==> src/rtl/bomb_game_pkg.sv <==
// rtl/bomb_game_pkg.sv - shared types, widths and LFSR tap table for the bomb game sequencer
//
// Contents:
//   game_state_e  sequencer states
//   SEC_W         width of the seconds counter
//   LIVES_W       width of the lives counter
//   LFSR_MAX_W    widest supported LFSR
//   lfsr_taps()   maximal-length feedback tap mask for a given LFSR width
package bomb_game_pkg;

  typedef enum logic [2:0] {
    ST_OFF     = 3'd0,
    ST_IDLE    = 3'd1,
    ST_SHOW    = 3'd2,
    ST_INPUT   = 3'd3,
    ST_FAIL    = 3'd4,
    ST_SUCCESS = 3'd5
  } game_state_e;

  localparam int unsigned SEC_W      = 8;
  localparam int unsigned LIVES_W    = 3;
  localparam int unsigned LFSR_MAX_W = 16;

  // Bit (n-1) set means stage n is tapped. Each mask is a primitive
  // polynomial, so a non-zero register cycles through all 2^w-1 states.
  function automatic logic [LFSR_MAX_W-1:0] lfsr_taps(input int unsigned w);
    logic [LFSR_MAX_W-1:0] taps;
    case (w)
      2:       taps = 16'h0003;
      3:       taps = 16'h0006;
      4:       taps = 16'h000C;
      5:       taps = 16'h0014;
      6:       taps = 16'h0030;
      7:       taps = 16'h0060;
      8:       taps = 16'h00B8;
      9:       taps = 16'h0110;
      10:      taps = 16'h0240;
      11:      taps = 16'h0500;
      12:      taps = 16'h0829;
      13:      taps = 16'h100D;
      14:      taps = 16'h2015;
      15:      taps = 16'h6000;
      16:      taps = 16'hD008;
      default: taps = 16'h0000;
    endcase
    return taps;
  endfunction

endpackage

==> src/rtl/lfsr_gen.sv <==
// rtl/lfsr_gen.sv - free-running Fibonacci LFSR used as the round code source
//
// Ports:
//   clk   in   system clock
//   Rst   in   synchronous reset, active-low (loads SEED)
//   adv   in   advance one step this cycle
//   q     out  current LFSR value, W bits, never all-zero
module lfsr_gen
  import bomb_game_pkg::*;
#(
  parameter int unsigned    W    = 5,
  parameter logic [W-1:0]   SEED = {{(W-1){1'b0}}, 1'b1}
) (
  input  logic         clk,
  input  logic         Rst,
  input  logic         adv,
  output logic [W-1:0] q
);

  localparam logic [LFSR_MAX_W-1:0] TAPS_ALL = lfsr_taps(W);
  localparam logic [W-1:0]          TAPS     = TAPS_ALL[W-1:0];

  if (W < 2 || W > LFSR_MAX_W) begin : g_bad_width
    $error("lfsr_gen: W must be in 2..16");
  end
  if (SEED == '0) begin : g_bad_seed
    $error("lfsr_gen: SEED must be non-zero");
  end

  logic [W-1:0] lfsr_q;
  logic [W-1:0] lfsr_d;
  logic         feedback;

  always_comb begin
    feedback = ^(lfsr_q & TAPS);
    lfsr_d   = adv ? {lfsr_q[W-2:0], feedback} : lfsr_q;
  end

  always_ff @(posedge clk) begin
    if (!Rst) begin
      lfsr_q <= SEED;
    end else begin
      lfsr_q <= lfsr_d;
    end
  end

  assign q = lfsr_q;

endmodule

==> src/rtl/bomb_game_ctrl.sv <==
// rtl/bomb_game_ctrl.sv - game sequencer: gates display/timer/entry blocks, latches the round code
//
// Ports:
//   clk          in   system clock
//   Rst          in   synchronous reset, active-low
//   enable       in   master switch level
//   btn_start    in   debounced start button level
//   tick_1hz     in   one-cycle pulse per second
//   code_ok      in   one-cycle pulse, correct code entered
//   code_bad     in   one-cycle pulse, wrong code entered
//   bomb_en      out  bomb matrix display enable
//   showing      out  code display enable
//   start        out  countdown display enable
//   start_input  out  code-entry block enable
//   random       out  code latched for the current round
//   sec_left     out  seconds remaining in the current phase
//   lives        out  remaining lives
//   sub_rst_n    out  one-cycle active-low reset to sub-blocks
//   fail         out  high in FAIL
//   success      out  high in SUCCESS
module bomb_game_ctrl
  import bomb_game_pkg::*;
#(
  parameter int unsigned       CODE_W       = 5,
  parameter logic [CODE_W-1:0] SEED         = 5'b10101,
  parameter int unsigned       SHOW_SEC     = 5,
  parameter int unsigned       COUNT_SEC    = 20,
  parameter int unsigned       HOLD_SEC     = 3,
  parameter int unsigned       MAX_LIVES    = 3,
  parameter int unsigned       AUTO_RESTART = 1
) (
  input  logic               clk,
  input  logic               Rst,
  input  logic               enable,
  input  logic               btn_start,
  input  logic               tick_1hz,
  input  logic               code_ok,
  input  logic               code_bad,
  output logic               bomb_en,
  output logic               showing,
  output logic               start,
  output logic               start_input,
  output logic [CODE_W-1:0]  random,
  output logic [SEC_W-1:0]   sec_left,
  output logic [LIVES_W-1:0] lives,
  output logic               sub_rst_n,
  output logic               fail,
  output logic               success
);

  if (CODE_W < 2 || CODE_W > 16) begin : g_bad_code_w
    $error("bomb_game_ctrl: CODE_W must be in 2..16");
  end
  if (SHOW_SEC > 255 || COUNT_SEC > 255 || HOLD_SEC > 255) begin : g_bad_sec
    $error("bomb_game_ctrl: second counts must fit in 8 bits");
  end
  if (MAX_LIVES < 1 || MAX_LIVES > 7) begin : g_bad_lives
    $error("bomb_game_ctrl: MAX_LIVES must be in 1..7");
  end

  localparam logic [SEC_W-1:0]   SHOW_L  = SHOW_SEC[SEC_W-1:0];
  localparam logic [SEC_W-1:0]   COUNT_L = COUNT_SEC[SEC_W-1:0];
  localparam logic [SEC_W-1:0]   HOLD_L  = HOLD_SEC[SEC_W-1:0];
  localparam logic [SEC_W-1:0]   ONE_SEC = SEC_W'(1);
  localparam logic [LIVES_W-1:0] MAX_L   = MAX_LIVES[LIVES_W-1:0];
  localparam logic [LIVES_W-1:0] ONE_L   = LIVES_W'(1);
  localparam logic               AUTO_L  = (AUTO_RESTART != 0);

  game_state_e        state_q, state_d;
  logic               btn_start_q;
  logic               enable_q;
  logic [CODE_W-1:0]  random_q, random_d;
  logic [SEC_W-1:0]   sec_q, sec_d;
  logic [LIVES_W-1:0] lives_q, lives_d;
  logic               bomb_en_q, bomb_en_d;
  logic               showing_q, showing_d;
  logic               start_q, start_d;
  logic               start_input_q, start_input_d;
  logic               sub_rst_n_q, sub_rst_n_d;
  logic               fail_q, fail_d;
  logic               success_q, success_d;

  logic               start_edge;
  logic               lfsr_adv;
  logic [CODE_W-1:0]  lfsr_q;

  assign lfsr_adv = (state_q != ST_OFF);

  lfsr_gen #(
    .W    (CODE_W),
    .SEED (SEED)
  ) u_lfsr (
    .clk (clk),
    .Rst (Rst),
    .adv (lfsr_adv),
    .q   (lfsr_q)
  );

  always_ff @(posedge clk) begin
    if (!Rst) begin
      state_q       <= ST_OFF;
      btn_start_q   <= 1'b0;
      enable_q      <= 1'b0;
      random_q      <= SEED;
      sec_q         <= '0;
      lives_q       <= MAX_L;
      bomb_en_q     <= 1'b0;
      showing_q     <= 1'b0;
      start_q       <= 1'b0;
      start_input_q <= 1'b0;
      sub_rst_n_q   <= 1'b1;
      fail_q        <= 1'b0;
      success_q     <= 1'b0;
    end else begin
      state_q       <= state_d;
      btn_start_q   <= btn_start;
      enable_q      <= enable;
      random_q      <= random_d;
      sec_q         <= sec_d;
      lives_q       <= lives_d;
      bomb_en_q     <= bomb_en_d;
      showing_q     <= showing_d;
      start_q       <= start_d;
      start_input_q <= start_input_d;
      sub_rst_n_q   <= sub_rst_n_d;
      fail_q        <= fail_d;
      success_q     <= success_d;
    end
  end

  always_comb begin
    state_d    = state_q;
    random_d   = random_q;
    sec_d      = sec_q;
    lives_d    = lives_q;
    start_edge = btn_start & ~btn_start_q;

    if (state_q != ST_OFF && !enable) begin
      state_d = ST_OFF;
    end else begin
      case (state_q)
        ST_OFF: begin
          if (enable) state_d = ST_IDLE;
        end

        ST_IDLE: begin
          if (start_edge) begin
            random_d = lfsr_q;
            sec_d    = SHOW_L;
            state_d  = ST_SHOW;
          end
        end

        ST_SHOW: begin
          if (tick_1hz) begin
            // <= covers a zero SHOW_SEC without wrapping the counter
            if (sec_q <= ONE_SEC) begin
              sec_d   = COUNT_L;
              state_d = ST_INPUT;
            end else begin
              sec_d = sec_q - ONE_SEC;
            end
          end
        end

        ST_INPUT: begin
          // code_ok beats code_bad and timer expiry; code_bad beats the tick
          if (code_ok) begin
            sec_d   = HOLD_L;
            state_d = ST_SUCCESS;
          end else if (code_bad) begin
            if (lives_q > ONE_L) begin
              lives_d = lives_q - ONE_L;
            end else begin
              lives_d = '0;
              sec_d   = HOLD_L;
              state_d = ST_FAIL;
            end
          end else if (tick_1hz) begin
            if (sec_q <= ONE_SEC) begin
              sec_d   = HOLD_L;
              state_d = ST_FAIL;
            end else begin
              sec_d = sec_q - ONE_SEC;
            end
          end
        end

        ST_FAIL, ST_SUCCESS: begin
          // Zero means the hold has expired and we are waiting for a start press
          if (sec_q == '0) begin
            if (start_edge) state_d = ST_IDLE;
          end else if (tick_1hz) begin
            sec_d = sec_q - ONE_SEC;
            if (sec_q == ONE_SEC && AUTO_L) state_d = ST_IDLE;
          end
        end

        default: state_d = ST_OFF;
      endcase
    end

    if (state_d == ST_IDLE) lives_d = MAX_L;
  end

  // Output flags are decoded from the next state so they line up with state_q
  always_comb begin
    bomb_en_d     = (state_d == ST_SHOW) || (state_d == ST_INPUT);
    showing_d     = (state_d == ST_SHOW) || (state_d == ST_SUCCESS);
    start_d       = (state_d == ST_INPUT);
    start_input_d = (state_d == ST_INPUT);
    fail_d        = (state_d == ST_FAIL);
    success_d     = (state_d == ST_SUCCESS);
    sub_rst_n_d   = !(((state_d == ST_IDLE) && (state_q != ST_IDLE)) ||
                      (enable_q && !enable));
  end

  assign bomb_en     = bomb_en_q;
  assign showing     = showing_q;
  assign start       = start_q;
  assign start_input = start_input_q;
  assign random      = random_q;
  assign sec_left    = sec_q;
  assign lives       = lives_q;
  assign sub_rst_n   = sub_rst_n_q;
  assign fail        = fail_q;
  assign success     = success_q;

endmodule

==> config.mk <==
export PLATFORM = ihp-sg13g2
export DESIGN_NAME = bomb_game_ctrl
export DESIGN_NICKNAME = d
export VERILOG_FILES = /design/src/rtl/bomb_game_pkg.sv /design/src/rtl/lfsr_gen.sv /design/src/rtl/bomb_game_ctrl.sv
export SDC_FILE = /design/constraint.sdc
export NUM_CORES = 1
export LEC_CHECK = 0
export ABC_AREA = 1
export BUFFER_PORTS_ARGS = -buffer_cell sg13g2_buf_2
export CAP_MARGIN = 10
export CORE_ASPECT_RATIO = 0.8
export CORE_MARGIN = 20
export CORE_UTILIZATION = 40
export CTS_CLUSTER_DIAMETER = 60
export CTS_CLUSTER_SIZE = 4
export DETAILED_ROUTE_END_ITERATION = 6
export PLACE_DENSITY_LB_ADDON = 0.25
export SYNTH_ARGS = -nofsm -noshare
export SYNTH_HDL_FRONTEND = slang
export SYNTH_SLANG_ARGS = --single-unit
export TNS_END_PERCENT = 5
==> constraint.sdc <==
create_clock -name clk -period 2.45 [get_ports clk]
set_clock_uncertainty 0.05 [all_clocks]
set_input_delay 0.3675 -clock clk [delete_from_list [all_inputs] [get_ports clk]]
set_output_delay 0.3675 -clock clk [all_outputs]
set_load 0.005 [all_outputs]
==> ihp-sg13g2_excerpts/config.mk <==
# Some lines of ihp-sg13g2/config.mk
# The design's config.mk overrides what is set with ?=.
export DONT_USE_CELLS += \
sg13g2_lgcp_1 \
sg13g2_sighold \
sg13g2_slgcp_1 \
sg13g2_dfrbp_2
export CORE_MARGIN ?= 17.5
export PLACE_DENSITY ?= 0.65
export MIN_ROUTING_LAYER    ?= Metal2
export MAX_ROUTING_LAYER    ?= Metal5
==> ihp-sg13g2_excerpts/tech.lef <==
# Some lines of ihp-sg13g2/lef/sg13g2_tech.lef
LAYER Metal2
  TYPE ROUTING ;
  DIRECTION VERTICAL ;
  PITCH 0.48 ;
  WIDTH 0.20 ;
END Metal2
LAYER Metal3
  TYPE ROUTING ;
  DIRECTION HORIZONTAL ;
  PITCH 0.42 ;
  WIDTH 0.20 ;
END Metal3
LAYER Metal4
  TYPE ROUTING ;
  DIRECTION VERTICAL ;
  PITCH 0.48 ;
  WIDTH 0.20 ;
END Metal4
LAYER Metal5
  TYPE ROUTING ;
  DIRECTION HORIZONTAL ;
  PITCH 0.42 ;
  WIDTH 0.20 ;
END Metal5
# Some lines of ihp-sg13g2/lef/sg13g2_stdcell.lef
SITE CoreSite
  CLASS CORE ;
  SIZE 0.48 BY 3.78 ;
END CoreSite
==> ihp-sg13g2_excerpts/setRC.tcl <==
# Some lines of ihp-sg13g2/setRC.tcl
# kohm/um and pF/um, for estimates until the routed wires are extracted.
set_layer_rc -layer Metal2 -resistance 2.53519E-03 -capacitance 1.69121E-04
set_layer_rc -layer Metal3 -resistance 1.54329E-03 -capacitance 1.82832E-04
set_layer_rc -layer Metal4 -resistance 6.31424E-04 -capacitance 1.66454E-04
set_layer_rc -layer Metal5 -resistance 6.84051E-04 -capacitance 8.57431E-05
set_wire_rc -signal -resistance 2.07259E-03 -capacitance 1.73072E-04
set_wire_rc -clock -resistance 2.48603E-03 -capacitance 1.44812E-04
==> ihp-sg13g2_excerpts/cells.lib <==
/* An excerpt, not the whole library; the values are those that the flow read. Cells: for some kinds
   of gate, the type with the most instances after synthesis of run 1. It also covers part of the
   worst setup path after layout of run 1. Some of that path's arcs have their delay table, in full.
   The other tables are samples, cut to their first index points. Other cells, attributes and tables
   are omitted. */
/* ihp-sg13g2/lib/sg13g2_stdcell_typ_1p20V_25C.lib */
library (sg13g2_stdcell_typ_1p20V_25C) {
  delay_model : table_lookup;
  capacitive_load_unit (1,pf);
  leakage_power_unit : "1pW";
  time_unit : "1ns";
  voltage_unit : "1V";
  nom_temperature : 25;
  nom_voltage : 1.2;
  operating_conditions (sg13g2_stdcell_typ_1p20V_25C) {
    process : 1;
    temperature : 25;
    voltage : 1.2;
  }
  power_lut_template (POWER_7x7ds1) {
    variable_1 : input_transition_time;
    variable_2 : total_output_net_capacitance;
  }
  lu_table_template (TIMING_DELAY_7x7ds1) {
    variable_1 : input_net_transition;
    variable_2 : total_output_net_capacitance;
  }
  power_lut_template (passive_POWER_7x1ds1) {
    variable_1 : input_transition_time;
  }
  cell (sg13g2_dfrbpq_1) {
    area : 48.9888;
    cell_leakage_power : 510.516;
    pin (Q) {
      direction : "output";
      function : "IQ";
      max_capacitance : 0.3;
    }
    pin (CLK) {
      direction : "input";
      capacitance : 0.00276968;
      internal_power () {
        rise_power (passive_POWER_7x1ds1) {
          index_1 ("0.0186, 0.0966");
          values ( \
            "0.0110468, 0.0106605" \
          );
        }
      }
    }
    pin (D) {
      direction : "input";
      capacitance : 0.00141962;
    }
    pin (RESET_B) {
      direction : "input";
      capacitance : 0.00508666;
    }
    ff (IQ,IQN) {
      clear : "RESET_B'";
      clocked_on : "CLK";
      next_state : "D";
    }
  }
  cell (sg13g2_inv_1) {
    area : 5.4432;
    cell_leakage_power : 63.0032;
    pin (Y) {
      direction : "output";
      function : "!(A)";
      max_capacitance : 0.3;
    }
    pin (A) {
      direction : "input";
      capacitance : 0.00286745;
    }
  }
  cell (sg13g2_nand2_1) {
    area : 7.2576;
    cell_leakage_power : 81.2456;
    pin (Y) {
      direction : "output";
      function : "!(A*B)";
      max_capacitance : 0.3;
      internal_power () {
        related_pin : "B";
        rise_power (POWER_7x7ds1) {
          index_1 ("0.0186, 0.0966");
          index_2 ("0.001, 0.0234");
          values ( \
            "0.00191815, 0.00206323", \
            "0.00176814, 0.00192937" \
          );
        }
      }
    }
    pin (A) {
      direction : "input";
      capacitance : 0.00288593;
    }
    pin (B) {
      direction : "input";
      capacitance : 0.00297812;
    }
  }
  cell (sg13g2_nor3_2) {
    area : 16.3296;
    pin (Y) {
      direction : "output";
      function : "!(A+B+C)";
      max_capacitance : 0.6;
      timing () {
        related_pin : "C";
        timing_sense : negative_unate;
        timing_type : combinational;
        cell_rise (TIMING_DELAY_7x7ds1) {
          index_1 ("0.0186, 0.0966, 0.174, 0.3294, 0.6408, 1.263, 2.5074");
          index_2 ("0.001, 0.0468, 0.078, 0.1296, 0.216, 0.36, 0.6");
          values ( \
            "0.0462979, 0.253526, 0.390759, 0.617562, 0.997037, 1.62928, 2.68308", \
            "0.0695274, 0.282839, 0.420789, 0.648393, 1.02916, 1.66096, 2.71514", \
            "0.0837911, 0.313448, 0.451341, 0.678827, 1.05892, 1.69223, 2.74592", \
            "0.103388, 0.372808, 0.514885, 0.74282, 1.1224, 1.75539, 2.80949", \
            "0.131708, 0.469908, 0.631673, 0.872589, 1.25616, 1.88833, 2.94145", \
            "0.171893, 0.606864, 0.806901, 1.08925, 1.50625, 2.1514, 3.20189", \
            "0.229713, 0.794729, 1.05377, 1.40776, 1.91268, 2.63493, 3.73142" \
          );
        }
      }
    }
    pin (A) {
      direction : "input";
      capacitance : 0.00575969;
    }
    pin (B) {
      direction : "input";
      capacitance : 0.0057518;
    }
    pin (C) {
      direction : "input";
      capacitance : 0.00557185;
    }
  }
  cell (sg13g2_o21ai_1) {
    area : 9.072;
    pin (Y) {
      direction : "output";
      function : "!((A1+A2)*B1)";
      max_capacitance : 0.3;
      timing () {
        related_pin : "A2";
        timing_sense : negative_unate;
        timing_type : combinational;
        cell_rise (TIMING_DELAY_7x7ds1) {
          index_1 ("0.0186, 0.0966, 0.174, 0.3294, 0.6408, 1.263, 2.5074");
          index_2 ("0.001, 0.0234, 0.039, 0.0648, 0.108, 0.18, 0.3");
          values ( \
            "0.0584838, 0.216364, 0.323736, 0.501108, 0.797254, 1.29094, 2.11355", \
            "0.0878974, 0.251992, 0.359716, 0.537206, 0.834034, 1.32767, 2.1505", \
            "0.108542, 0.286795, 0.394957, 0.572486, 0.869307, 1.3633, 2.186", \
            "0.138326, 0.351492, 0.466028, 0.646014, 0.942668, 1.43697, 2.25916", \
            "0.182284, 0.454787, 0.590403, 0.787454, 1.09313, 1.58775, 2.4096", \
            "0.246029, 0.602823, 0.773941, 1.01491, 1.36082, 1.8818, 2.7062", \
            "0.341258, 0.812032, 1.03885, 1.34698, 1.78162, 2.39048, 3.28783" \
          );
        }
      }
    }
    pin (A1) {
      direction : "input";
      capacitance : 0.00337155;
    }
    pin (A2) {
      direction : "input";
      capacitance : 0.0033406;
    }
    pin (B1) {
      direction : "input";
      capacitance : 0.00320963;
    }
  }
}
The excerpt's cells in the synthesized netlist of run 1
Instances and area: nand2_1 (number 32, area 232.2 sq um); dfrbpq_1 (number 31, area 1518.7 sq um); inv_1 (number 28, area 152.4 sq um); o21ai_1 (number 17, area 154.2 sq um); nor3_2 (number 3, area 49.0 sq um); other types (20) (number 103, area 956.2 sq um); total (number 214, area 3062.7 sq um).

Cell delays on the worst setup path of the routed design of run 1
With extracted wires. A load is pins plus wire; the timer also models wire resistance, so a delay can differ from the table's value at that load.

Path kind: register to register. Clock arrival at the launching flip-flop: 0.2160 ns.

Arcs: dfrbpq_1 (timing arc CLK to Q, edges rise to rise, input wire delay 0.0000 ns, slew at the input 0.0334 ns, load capacitance 0.0281 pF, cell delay 0.2414 ns); inv_2 (timing arc A to Y, edges rise to fall, input wire delay 0.0006 ns, slew at the input 0.1196 ns, load capacitance 0.0133 pF, cell delay 0.0611 ns); nor3_2 (timing arc C to Y, edges fall to rise, input wire delay 0.0001 ns, slew at the input 0.0421 ns, load capacitance 0.0198 pF, cell delay 0.1392 ns); nand2_2 (timing arc A to Y, edges rise to fall, input wire delay 0.0002 ns, slew at the input 0.1552 ns, load capacitance 0.0113 pF, cell delay 0.0891 ns); o21ai_1 (timing arc A2 to Y, edges fall to rise, input wire delay 0.0001 ns, slew at the input 0.0655 ns, load capacitance 0.0210 pF, cell delay 0.2202 ns); a21oi_2 (timing arc A2 to Y, edges rise to fall, input wire delay 0.0004 ns, slew at the input 0.2350 ns, load capacitance 0.0292 pF, cell delay 0.1775 ns); buf_1 (timing arc A to X, edges fall to fall, input wire delay 0.0001 ns, slew at the input 0.1238 ns, load capacitance 0.0273 pF, cell delay 0.1582 ns); inv_2 (timing arc A to Y, edges fall to rise, input wire delay 0.0004 ns, slew at the input 0.0913 ns, load capacitance 0.0074 pF, cell delay 0.0454 ns); nand2_1 (timing arc A to Y, edges rise to fall, input wire delay 0.0000 ns, slew at the input 0.0351 ns, load capacitance 0.0039 pF, cell delay 0.0477 ns); a21oi_1 (timing arc A2 to Y, edges fall to rise, input wire delay 0.0000 ns, slew at the input 0.0420 ns, load capacitance 0.0038 pF, cell delay 0.0801 ns).

Arrival: 1.4780 ns. Data required time: 2.4891 ns. Slack: 1.0111 ns.

==> results of run 1 <==
## registers in the layout, indices dropped and copies added (netlist names)
signal / cells
fail: 1
enable_q: 1
success: 1
u_lfsr.q: 5
sec_left: 8
sub_rst_n: 1
start_input: 1
state_q: 3
btn_start_q: 1
random: 5
lives: 3
showing: 1
## layout make-up
type / count / area [µm²] / share of cell area
clock buffer: 9 / 131 / 0.0357
clock inverter: 1 / 5.44 / 0.00149
inverter: 32 / 185 / 0.0505
multi-input combinational: 145 / 1300 / 0.355
sequential: 31 / 1520 / 0.415
tie: 31 / 225 / 0.0614
timing repair buffer: 34 / 299 / 0.0817
## power by group
| part | switching [mW] | internal, mW |
|---|---|---|
| Combinational | 0.129 | 0.0861 |
| Clock | 0.114 | 0.135 |
| Sequential | 0.0241 | 0.726 |
## cells in the final DEF, fill, tap and decap left out, types with 4 or more instances in the layout
master | netlist | layout
a21oi_1 | 22 | 22
nand2_2 | 4 | 4
nand2_1 | 32 | 32
nand3_1 | 13 | 13
buf_4 | 0 | 9
nor3_1 | 6 | 6
buf_2 | 0 | 29
o21ai_1 | 17 | 17
inv_1 | 28 | 29
nor2b_1 | 7 | 7
nor2_1 | 23 | 23
buf_1 | 4 | 5
dfrbpq_1 | 31 | 31
nand2b_1 | 4 | 4
tiehi | 1 | 31
## final timing paths
kind                                  from  slack (ps)                  endpoint
hold reg to reg   sec_left[7]$_SDFFE_PN0P_         240  sec_left[7]$_SDFFE_PN0P_
setup reg to reg     state_q[0]$_SDFF_PN0_        1010  sec_left[1]$_SDFFE_PN0P_
setup / recovery     state_q[0]$_SDFF_PN0_        1010  sec_left[1]$_SDFFE_PN0P_
hold / removal    sec_left[7]$_SDFFE_PN0P_         240  sec_left[7]$_SDFFE_PN0P_
## per-layer routing
layer | global-route usage | routed length (µm) | vias up
Metal2 | 0.113 | 2640 | 578
Metal3 | 0.0933 | 2680 | 9
Metal5 | 0 | 0 | -
Metal1 | - | - | 810
Metal4 | 0 | 38 | 0
## cell families after synthesis
group	after synthesis
flip-flops	31
XOR/XNOR	5
AO/OA/AOI/OAI	42
AND/OR/NAND/NOR	98
other	1
buffers and inverters	37
## critical path: stages, from the launching register on
cell	delay [ps]
dfrbpq_1	240
inv_2	60
nor3_2	140
nand2_2	90
o21ai_1	220
a21oi_2	180
buf_1	160
inv_2	50
nand2_1	50
a21oi_1	80
==> run metrics, run 1 <==
run status finished clean; Routed Wire Length around 5400 µm; Starting Density 0.438; Clk pin slew, worst setup/hold paths 40 ps; post-CTS resize count 0; final hold vios 0; global route overflow 0; Mapped Cells 214; CP max FO 7; antenna violations before repair 0; max-fanout violation count 0; Compound-Gate Fraction of Synth Area 0.129; WHS 240 ps; WP data required 2490 ps; n_diodes 0; area grow syn2layout 19.6%; CORE AREA 7000 µm²; I/O pin cnt 30; Place WS 888 ps; max-slew violations 0; worst-margin pin slew 235 ps; Distinct cells, synth 25; area leader, netlist dfrbpq_1; Lkg Pwr 222 nW; placed cell area 3530 µm²; crit path time final around 1400 ps; CTS root buffer buf_4; Synth Flop Type dfrbpq_1; share of layout cells above drive strength 1 0.194; commonest cells in the netlist nand2_1, dfrbpq_1, inv_1; via count 1397; IR drop worst, VDD between 2 and 3 mV; worst-skew pair later-pin latency 220 ps; Fmax 695 MHz; pin count of the biggest net entering global routing 9; Critical Path Sink Type flip-flop; power per cell area 332 nW/µm²; Detailed Place HPWL between 4000 and 5000 µm; Final WS setup between 1000 and 1500 ps; fin util 0.523; cell area after synthesis between 3000 and 4000 µm²; total setup buffers inserted after CTS 0; first-pass GRT wire length 9070 µm; vias in the first global route 1560; Simple-Gate Fraction of Synth Area 0.271; GR Util All Layers 0.0511; headroom to the max-slew limit 0.906; RSZ-0062 raised after global routing false; fin nets between 200 and 300; chip width 138 µm; synthesized area per cell 14.3 µm²; CTS tree done; most common cell in the synthesized netlist nand2_1; Yosys warnings 1; Antenna Nets Post-Route 0; CTS Buf Count 9; Seq/Total Area, Yosys 0.496; Seq cells post-synth 31; num tapcells 0; die area approximately 16000 µm²; xor and xnor area share after synthesis 0.0237; Worst EP arrival roughly 1500 ps; clk sinks 31; PortBufs 29; GPL Wtd Cong 0.517; largest family of logic cells by synthesized area simple AND/OR/NAND/NOR gates; Placed Cells 273; setup TNS 0 ps; final setup fails 0; post-route cell area 3660 µm²; # fillers 421; Max Cap Viol 0; CTS Buffer Depth 2; FP Rows 19; worst r2r path cells 9; CTS H-tree depth 3; Via density 4.94; Hold Path Stages 2; Final Non-Filler Cells 283; Hold Buf Count CTS 0; Setup crit start kind flip-flop; routed len/inst 18.9 µm; top cell type's share of synthesized area 0.496; Overall Power roughly 1.2 mW; Pre-antenna DRT Iters 4; DR iter-0 viols 101; critical path class flip-flop to flip-flop; Final period util 0.587; Die Y 118 µm; post-synthesis mux area share 0; DRC 0; Min-Delay Path Class flip-flop to flip-flop; largest cells by area after synthesis dfrbpq_1, nand2_1, a21oi_1
(Power assumes the default switching activity.)
==> run 2: changes to the inputs <==
==> constraint.sdc (replaced) <==
create_clock -name clk -period 1.2 [get_ports clk]
set_clock_uncertainty 0.05 [all_clocks]
set_input_delay 0.18 -clock clk [delete_from_list [all_inputs] [get_ports clk]]
set_output_delay 0.18 -clock clk [all_outputs]
set_load 0.005 [all_outputs]
==> run 2 against run 1 <==
Compared with the run above: the run now ends with negative setup slack unresolved; core utilization rose by 6.2 points; sequential power rose by 100%; die area did not move; final cell count rose by 16%; routed wire length rose by 18%; via count rose by 13%; non-clock buffer count rose by 44; register-to-register slack got worse by 1100 ps.
==> run metrics, run 2 (synthesized netlist as in run 1, its figures left out) <==
# fillers 415 (-1.4%); share of layout cells above drive strength 1 0.251 (+0.0564); routed len/inst 19.4 µm (+2.5%); Pre-antenna DRT Iters 4 (unchanged); most frequent cells in the layout buf_1, buf_2, tiehi; max reg flops 8 (unchanged); antenna violations before repair 0 (unchanged); clk sinks 31 (unchanged); global route overflow 0 (unchanged); Final WS setup -67.8 ps (-1080 ps); Flop pwr share 0.579 (-0.038); Die Y 118 µm (unchanged); placed cell area 3810 µm² (+8.0%); Hold Buf Count CTS 0 (unchanged); RSZ-0062 raised after global routing true; Worst R2R End sec_left[6]$_SDFFE_PN0P_; failing checks negative setup slack; Clk pin slew, worst setup/hold paths 40 ps (about the same); cell family with most CP delay compound AO/OA/AOI/OAI gates; CTS Buf Count 9 (unchanged); most used cell, CP a21oi_2; Setup crit start kind flip-flop; critical path class flip-flop to flip-flop; clock network power share 0.199 (-0.006); PortBufs 29 (unchanged); crit path time final 1270 ps (-171 ps); worst-margin pin slew 197 ps (-37.6 ps); final hold vios 0 (unchanged); worst-skew pair later-pin latency 220 ps (about the same); Fmax 789 MHz (+13%); IR drop worst, VDD 3.98 mV (+57%); Final period util 1.06 (+0.469); most common cell after layout, fill and taps aside buf_1; max-slew violations 0 (unchanged); num tapcells 0 (unchanged); Endpoint, Worst Hold enable_q$_SDFF_PN0_; n_diodes 0 (unchanged); Crit-path slowest cell dfrbpq_2; Place WS -89.3 ps (-977 ps); Gate power share 0.222 (+0.045); max-fanout violation count 0 (unchanged); fin nets 335 (+15%); GR Util All Layers 0.0576 (+0.00649); first-pass GRT wire length 10300 µm (+14%); CTS tree done; die area 16300 µm² (unchanged); Hold Path Stages 3 (+1); chip width 138 µm (unchanged); vias in the first global route 1730 (+11%); Switching Share 0.233 (+0.0121); final setup fails 9 (+9); fin util 0.586 (+0.0625); CORE AREA 7000 µm² (unchanged); DRC 0 (unchanged); Net Switching 611 µW (+130%); Routed Wire Length 6350 µm (+18%); critical hold path startpoint enable; Overall Power 2.63 mW (+120%); CP max FO 4 (-3); run status finished with violations; power per cell area 640 nW/µm² (+93%); Final Non-Filler Cells 327 (+16%); Crit path largest cell delay 220 ps (-20 ps); number of buffers and inverters on the critical path 2 (-1); Via density 4.85 (-1.8%); FF-to-FF Start state_q[0]$_SDFF_PN0_; Min-Delay Path Class input port to flip-flop; DR iter-0 viols 65 (-36%); Detailed Place HPWL 4970 µm (+15%); internal power 2.01 mW (+110%); worst r2r path cells 8 (-1); GPL Wtd Cong 0.517 (unchanged); Worst EP arrival 1320 ps (-160 ps); WHS 77.9 ps (-162 ps); pin count of the biggest net entering global routing 9 (unchanged); Lkg Pwr 197 nW (-11%); FP Rows 19 (unchanged); Antenna Nets Post-Route 0 (unchanged); CTS root buffer buf_4; Critical Path Sink Type flip-flop; R2R Setup Slk -70 ps (-1080 ps); cells along the critical path inv_4 -> nor3_2 -> nand2_2 -> o21ai_1 -> a21oi_2 -> buf_1 -> a21oi_2 -> nor2b_2; via count 1585 (+13%); CTS H-tree depth 3 (unchanged); I/O pin cnt 30 (unchanged); setup TNS -360 ps (-360 ps); CTS Buffer Depth 2 (unchanged); area grow syn2layout 33.9%; post-route cell area 4100 µm² (+12%); WP data required 1250 ps (-1240 ps); Starting Density 0.438 (unchanged); Max Cap Viol 0 (unchanged); Placed Cells 309 (+13%); headroom to the max-slew limit 0.921 (+0.0150)
-- run 2: cell types whose count changed in the layout (fill, tap and decap cells not counted), sizes merged --
| cell | before | now |
|---|---|---|
| buf | 43 | 87 |
-- run 2: how the worst max path moves through the flow --
stage                                      from                       end  slack (ps)  cells after the start
after floorplan           state_q[1]$_SDFF_PN0_  sec_left[6]$_SDFFE_PN0P_          30                      9
after global placement                btn_start  sec_left[2]$_SDFFE_PN0P_         -40                     10
after detailed placement              btn_start  sec_left[2]$_SDFFE_PN0P_         -90                     10
after CTS                 state_q[0]$_SDFF_PN0_  sec_left[7]$_SDFFE_PN0P_         -20                     10
after global routing      state_q[2]$_SDFF_PN0_  sec_left[1]$_SDFFE_PN0P_        -170                     10
final                     state_q[0]$_SDFF_PN0_  sec_left[6]$_SDFFE_PN0P_         -70                      8
-- run 2: power groups by stage --
stage | sequential, mW | clock, mW | combinational [mW]
detailed placement | 1.53 | 0 | 0.525
finish | 1.52 | 0.522 | 0.583
CTS | 1.52 | 0.547 | 0.567
global route | 1.53 | 0.589 | 0.659
floorplan | 1.54 | 0 | 0.327
global placement | 1.53 | 0 | 0.520
-- run 2: what timing repair did --
item	in CTS	in global routing
setup buffers	8	1
setup endpoints to repair	12	23
pin swaps	11	8
gates resized for setup	17	9
-- run 2: cell type report --
type,instances,area [µm²],area share
Clock buffer,9,131,0.0319
Clock inverter,1,5.44,0.00133
Inverter,32,194,0.0473
Multi-Input combinational cell,145,1360,0.331
Sequential cell,31,1530,0.373
Tie cell,31,225,0.0549
Timing Repair Buffer,78,659,0.161
-- run 2: worst reg2reg max path: cells and delay by family (launching register included) --
| family | cells | stage delay, ps |
|---|---|---|
| AOI/OAI and AO/OA | 3 | 430 |
| buffers and inverters | 2 | 140 |
| DFF | 1 | 220 |
| and+or+nand+nor | 3 | 320 |
-- run 2: metal layers --
layer / wire length, µm / global-route usage
Metal5: 0 / 0
Metal4: 98 / 0
Metal3: 2900 / 0.0935
Metal2: 3350 / 0.143
==> run 3: changes to the inputs <==
--- a/config.mk
+++ b/config.mk
@@ -8,9 +8,11 @@
 export ABC_AREA = 1
 export BUFFER_PORTS_ARGS = -buffer_cell sg13g2_buf_2
 export CAP_MARGIN = 10
+export CELL_PAD_IN_SITES_DETAIL_PLACEMENT = 1
+export CELL_PAD_IN_SITES_GLOBAL_PLACEMENT = 1
 export CORE_ASPECT_RATIO = 0.8
 export CORE_MARGIN = 20
-export CORE_UTILIZATION = 40
+export CORE_UTILIZATION = 39
 export CTS_CLUSTER_DIAMETER = 60
 export CTS_CLUSTER_SIZE = 4
 export DETAILED_ROUTE_END_ITERATION = 6
==> run 3 against run 2 <==
Compared with the run above: the run still ends with negative setup slack unresolved; final cell count unchanged; core utilization decreased by 3.5 points; global-route usage increased by 0.25 points; final area increased by 0.40%; largest cell class unchanged; register-to-register slack got worse by 20 ps.
==> run metrics, run 3 (synthesized netlist as in run 1, its figures left out) <==
Overall Power 2.65 mW (+0.85%); cells along the critical path inv_4 -> nor3_2 -> nand2_2 -> o21ai_1 -> a21oi_2 -> buf_8 -> a21oi_2 -> nor2b_2; GR Util All Layers 0.0601 (+0.00251); Multi-input gate area 1360 µm² (+0.27%); failing checks negative setup slack; CTS tree done; critical path class flip-flop to flip-flop; WHS 72.6 ps (-5.29 ps); Crit path largest cell delay 220 ps (about the same); most common cell after layout, fill and taps aside buf_1; global route overflow 0 (unchanged); Gate power share 0.223 (about the same); max-fanout violation count 0 (unchanged); DRC 0 (unchanged); setup TNS -561 ps (-201 ps); cell family with most CP delay compound AO/OA/AOI/OAI gates; vias in the first global route 1791 (+3.5%); Pre-antenna DRT Iters 4 (unchanged); Routed Wire Length 6800 µm (+7.1%); PortBufs 29 (unchanged); run status finished with violations; Min-Delay Path Class input port to flip-flop; max reg flops 8 (unchanged); post-route cell area 4120 µm² (+0.40%); CP max FO 5 (+1); Metal4 Use GR 0 (unchanged); Critical Path Sink Type flip-flop; Worst EP arrival 1350 ps (+30 ps); CTS Buf Count 9 (unchanged); Switching Share 0.239 (+0.00627); Placed Cells 314 (+1.6%); WP data required 1250 ps (about the same); Hold Buf Count CTS 0 (unchanged); Max Cap Viol 0 (unchanged); most used cell, CP a21oi_2; Starting Density 0.410 (-0.0279); Net Switching 633 µW (+3.6%); Metal2 GRT Util 0.149 (+0.00628); Die Y 119 µm (+0.84%); Flop pwr share 0.574 (-0.005); CTS Buffer Depth 2 (unchanged); DR iter-0 viols 52 (-20%); number of buffers and inverters on the critical path 2 (unchanged); Metal3 usage in global routing 0.0978 (+0.00425); routed len/inst 20.8 µm (+7.1%); power per cell area 643 nW/µm² (+0.45%); Clk pin slew, worst setup/hold paths 40 ps (about the same); fin util 0.551 (-0.0352); antenna violations before repair 0 (unchanged); Sequential Area 1520 µm² (-0.47%); final setup fails 12 (+3); RSZ-0062 raised after global routing true; Final period util 1.08 (+0.0189); crit path time final 1290 ps (+22.7 ps); IR drop worst, VDD 3.64 mV (-8.4%); internal power 2.02 mW (about the same); Antenna Nets Post-Route 0 (unchanged); Final WS setup -90.4 ps (-22.7 ps); # fillers 555 (+34%); FP Rows 20 (+1); chip width 139 µm (+0.90%); clk sinks 31 (unchanged); clock network power share 0.203 (+0.004); via count 1606 (+1.3%); Place WS -147 ps (-57.8 ps); worst-margin pin slew 203 ps (+5.65 ps); placed cell area 3870 µm² (+1.7%); Crit-path slowest cell dfrbpq_2; n_diodes 0 (unchanged); Via density 4.91 (+1.3%); most frequent cells in the layout buf_1, buf_2, tiehi; CTS root buffer buf_4; area grow syn2layout 34.4%; gr busiest metal Metal2; CTS H-tree depth 3 (unchanged); Lkg Pwr 195 nW (-0.81%); final hold vios 0 (unchanged); first-pass GRT wire length 10900 µm (+5.9%); pin count of the biggest net entering global routing 9 (unchanged); max-slew violations 0 (unchanged); num tapcells 0 (unchanged); Fmax 775 MHz (-1.8%); I/O pin cnt 30 (unchanged); Final Non-Filler Cells 327 (unchanged); GPL Wtd Cong 0.489 (-5.4%); worst-skew pair later-pin latency 230 ps (about the same); headroom to the max-slew limit 0.919 (-0.00225); Detailed Place HPWL 5420 µm (+9.1%); Setup crit start kind flip-flop; CORE AREA 7480 µm² (+6.8%); share of layout cells above drive strength 1 0.254 (+0.00306); fin nets 335 (unchanged); die area 16600 µm² (+1.8%)
[run 3: per-layer routing]
layer / routed length [µm] / share of wire
Metal5: 0 / 0
Metal4: 26 / 0.0038
Metal2: 3660 / 0.54
Metal3: 3110 / 0.46
[run 3: power groups by stage]
stage | clock network (mW) | logic [mW] | registers, mW
global placement | 0 | 0.536 | 1.53
floorplan | 0 | 0.327 | 1.54
finish | 0.538 | 0.591 | 1.52
global route | 0.586 | 0.669 | 1.53
CTS | 0.552 | 0.576 | 1.52
detailed placement | 0 | 0.550 | 1.53
[run 3: worst min-delay path, stage by stage]
cell and delay (ps):
buf_2 70, nand2_1 40, inv_1 30
[run 3: layout make-up]
type | count | area share
Timing Repair Buffer | 78 | 0.164
Tie cell | 31 | 0.0546
Sequential cell | 31 | 0.370
Multi-Input combinational cell | 145 | 0.330
Clock buffer | 9 | 0.0317
Clock inverter | 1 | 0.00132
Inverter | 32 | 0.0476
[run 3: timing repair]
action,in CTS,in global routing
cloned,0,0
resized for setup,15,11
endpoints found under the setup margin,22,22
pin swaps,6,7
setup buffers,2,1
[run 3: final timing paths]
kind | from | endpoint | slack, ps | cells past startpoint
setup / recovery | state_q[0]$_SDFF_PN0_ | sec_left[6]$_SDFFE_PN0P_ | -90 | 8
hold reg to reg | random[0]$_SDFFE_PN1P_ | random[0]$_SDFFE_PN1P_ | 250 | 2
hold / removal | enable | enable_q$_SDFF_PN0_ | 70 | 3
setup reg to reg | state_q[0]$_SDFF_PN0_ | sec_left[6]$_SDFFE_PN0P_ | -90 | 8
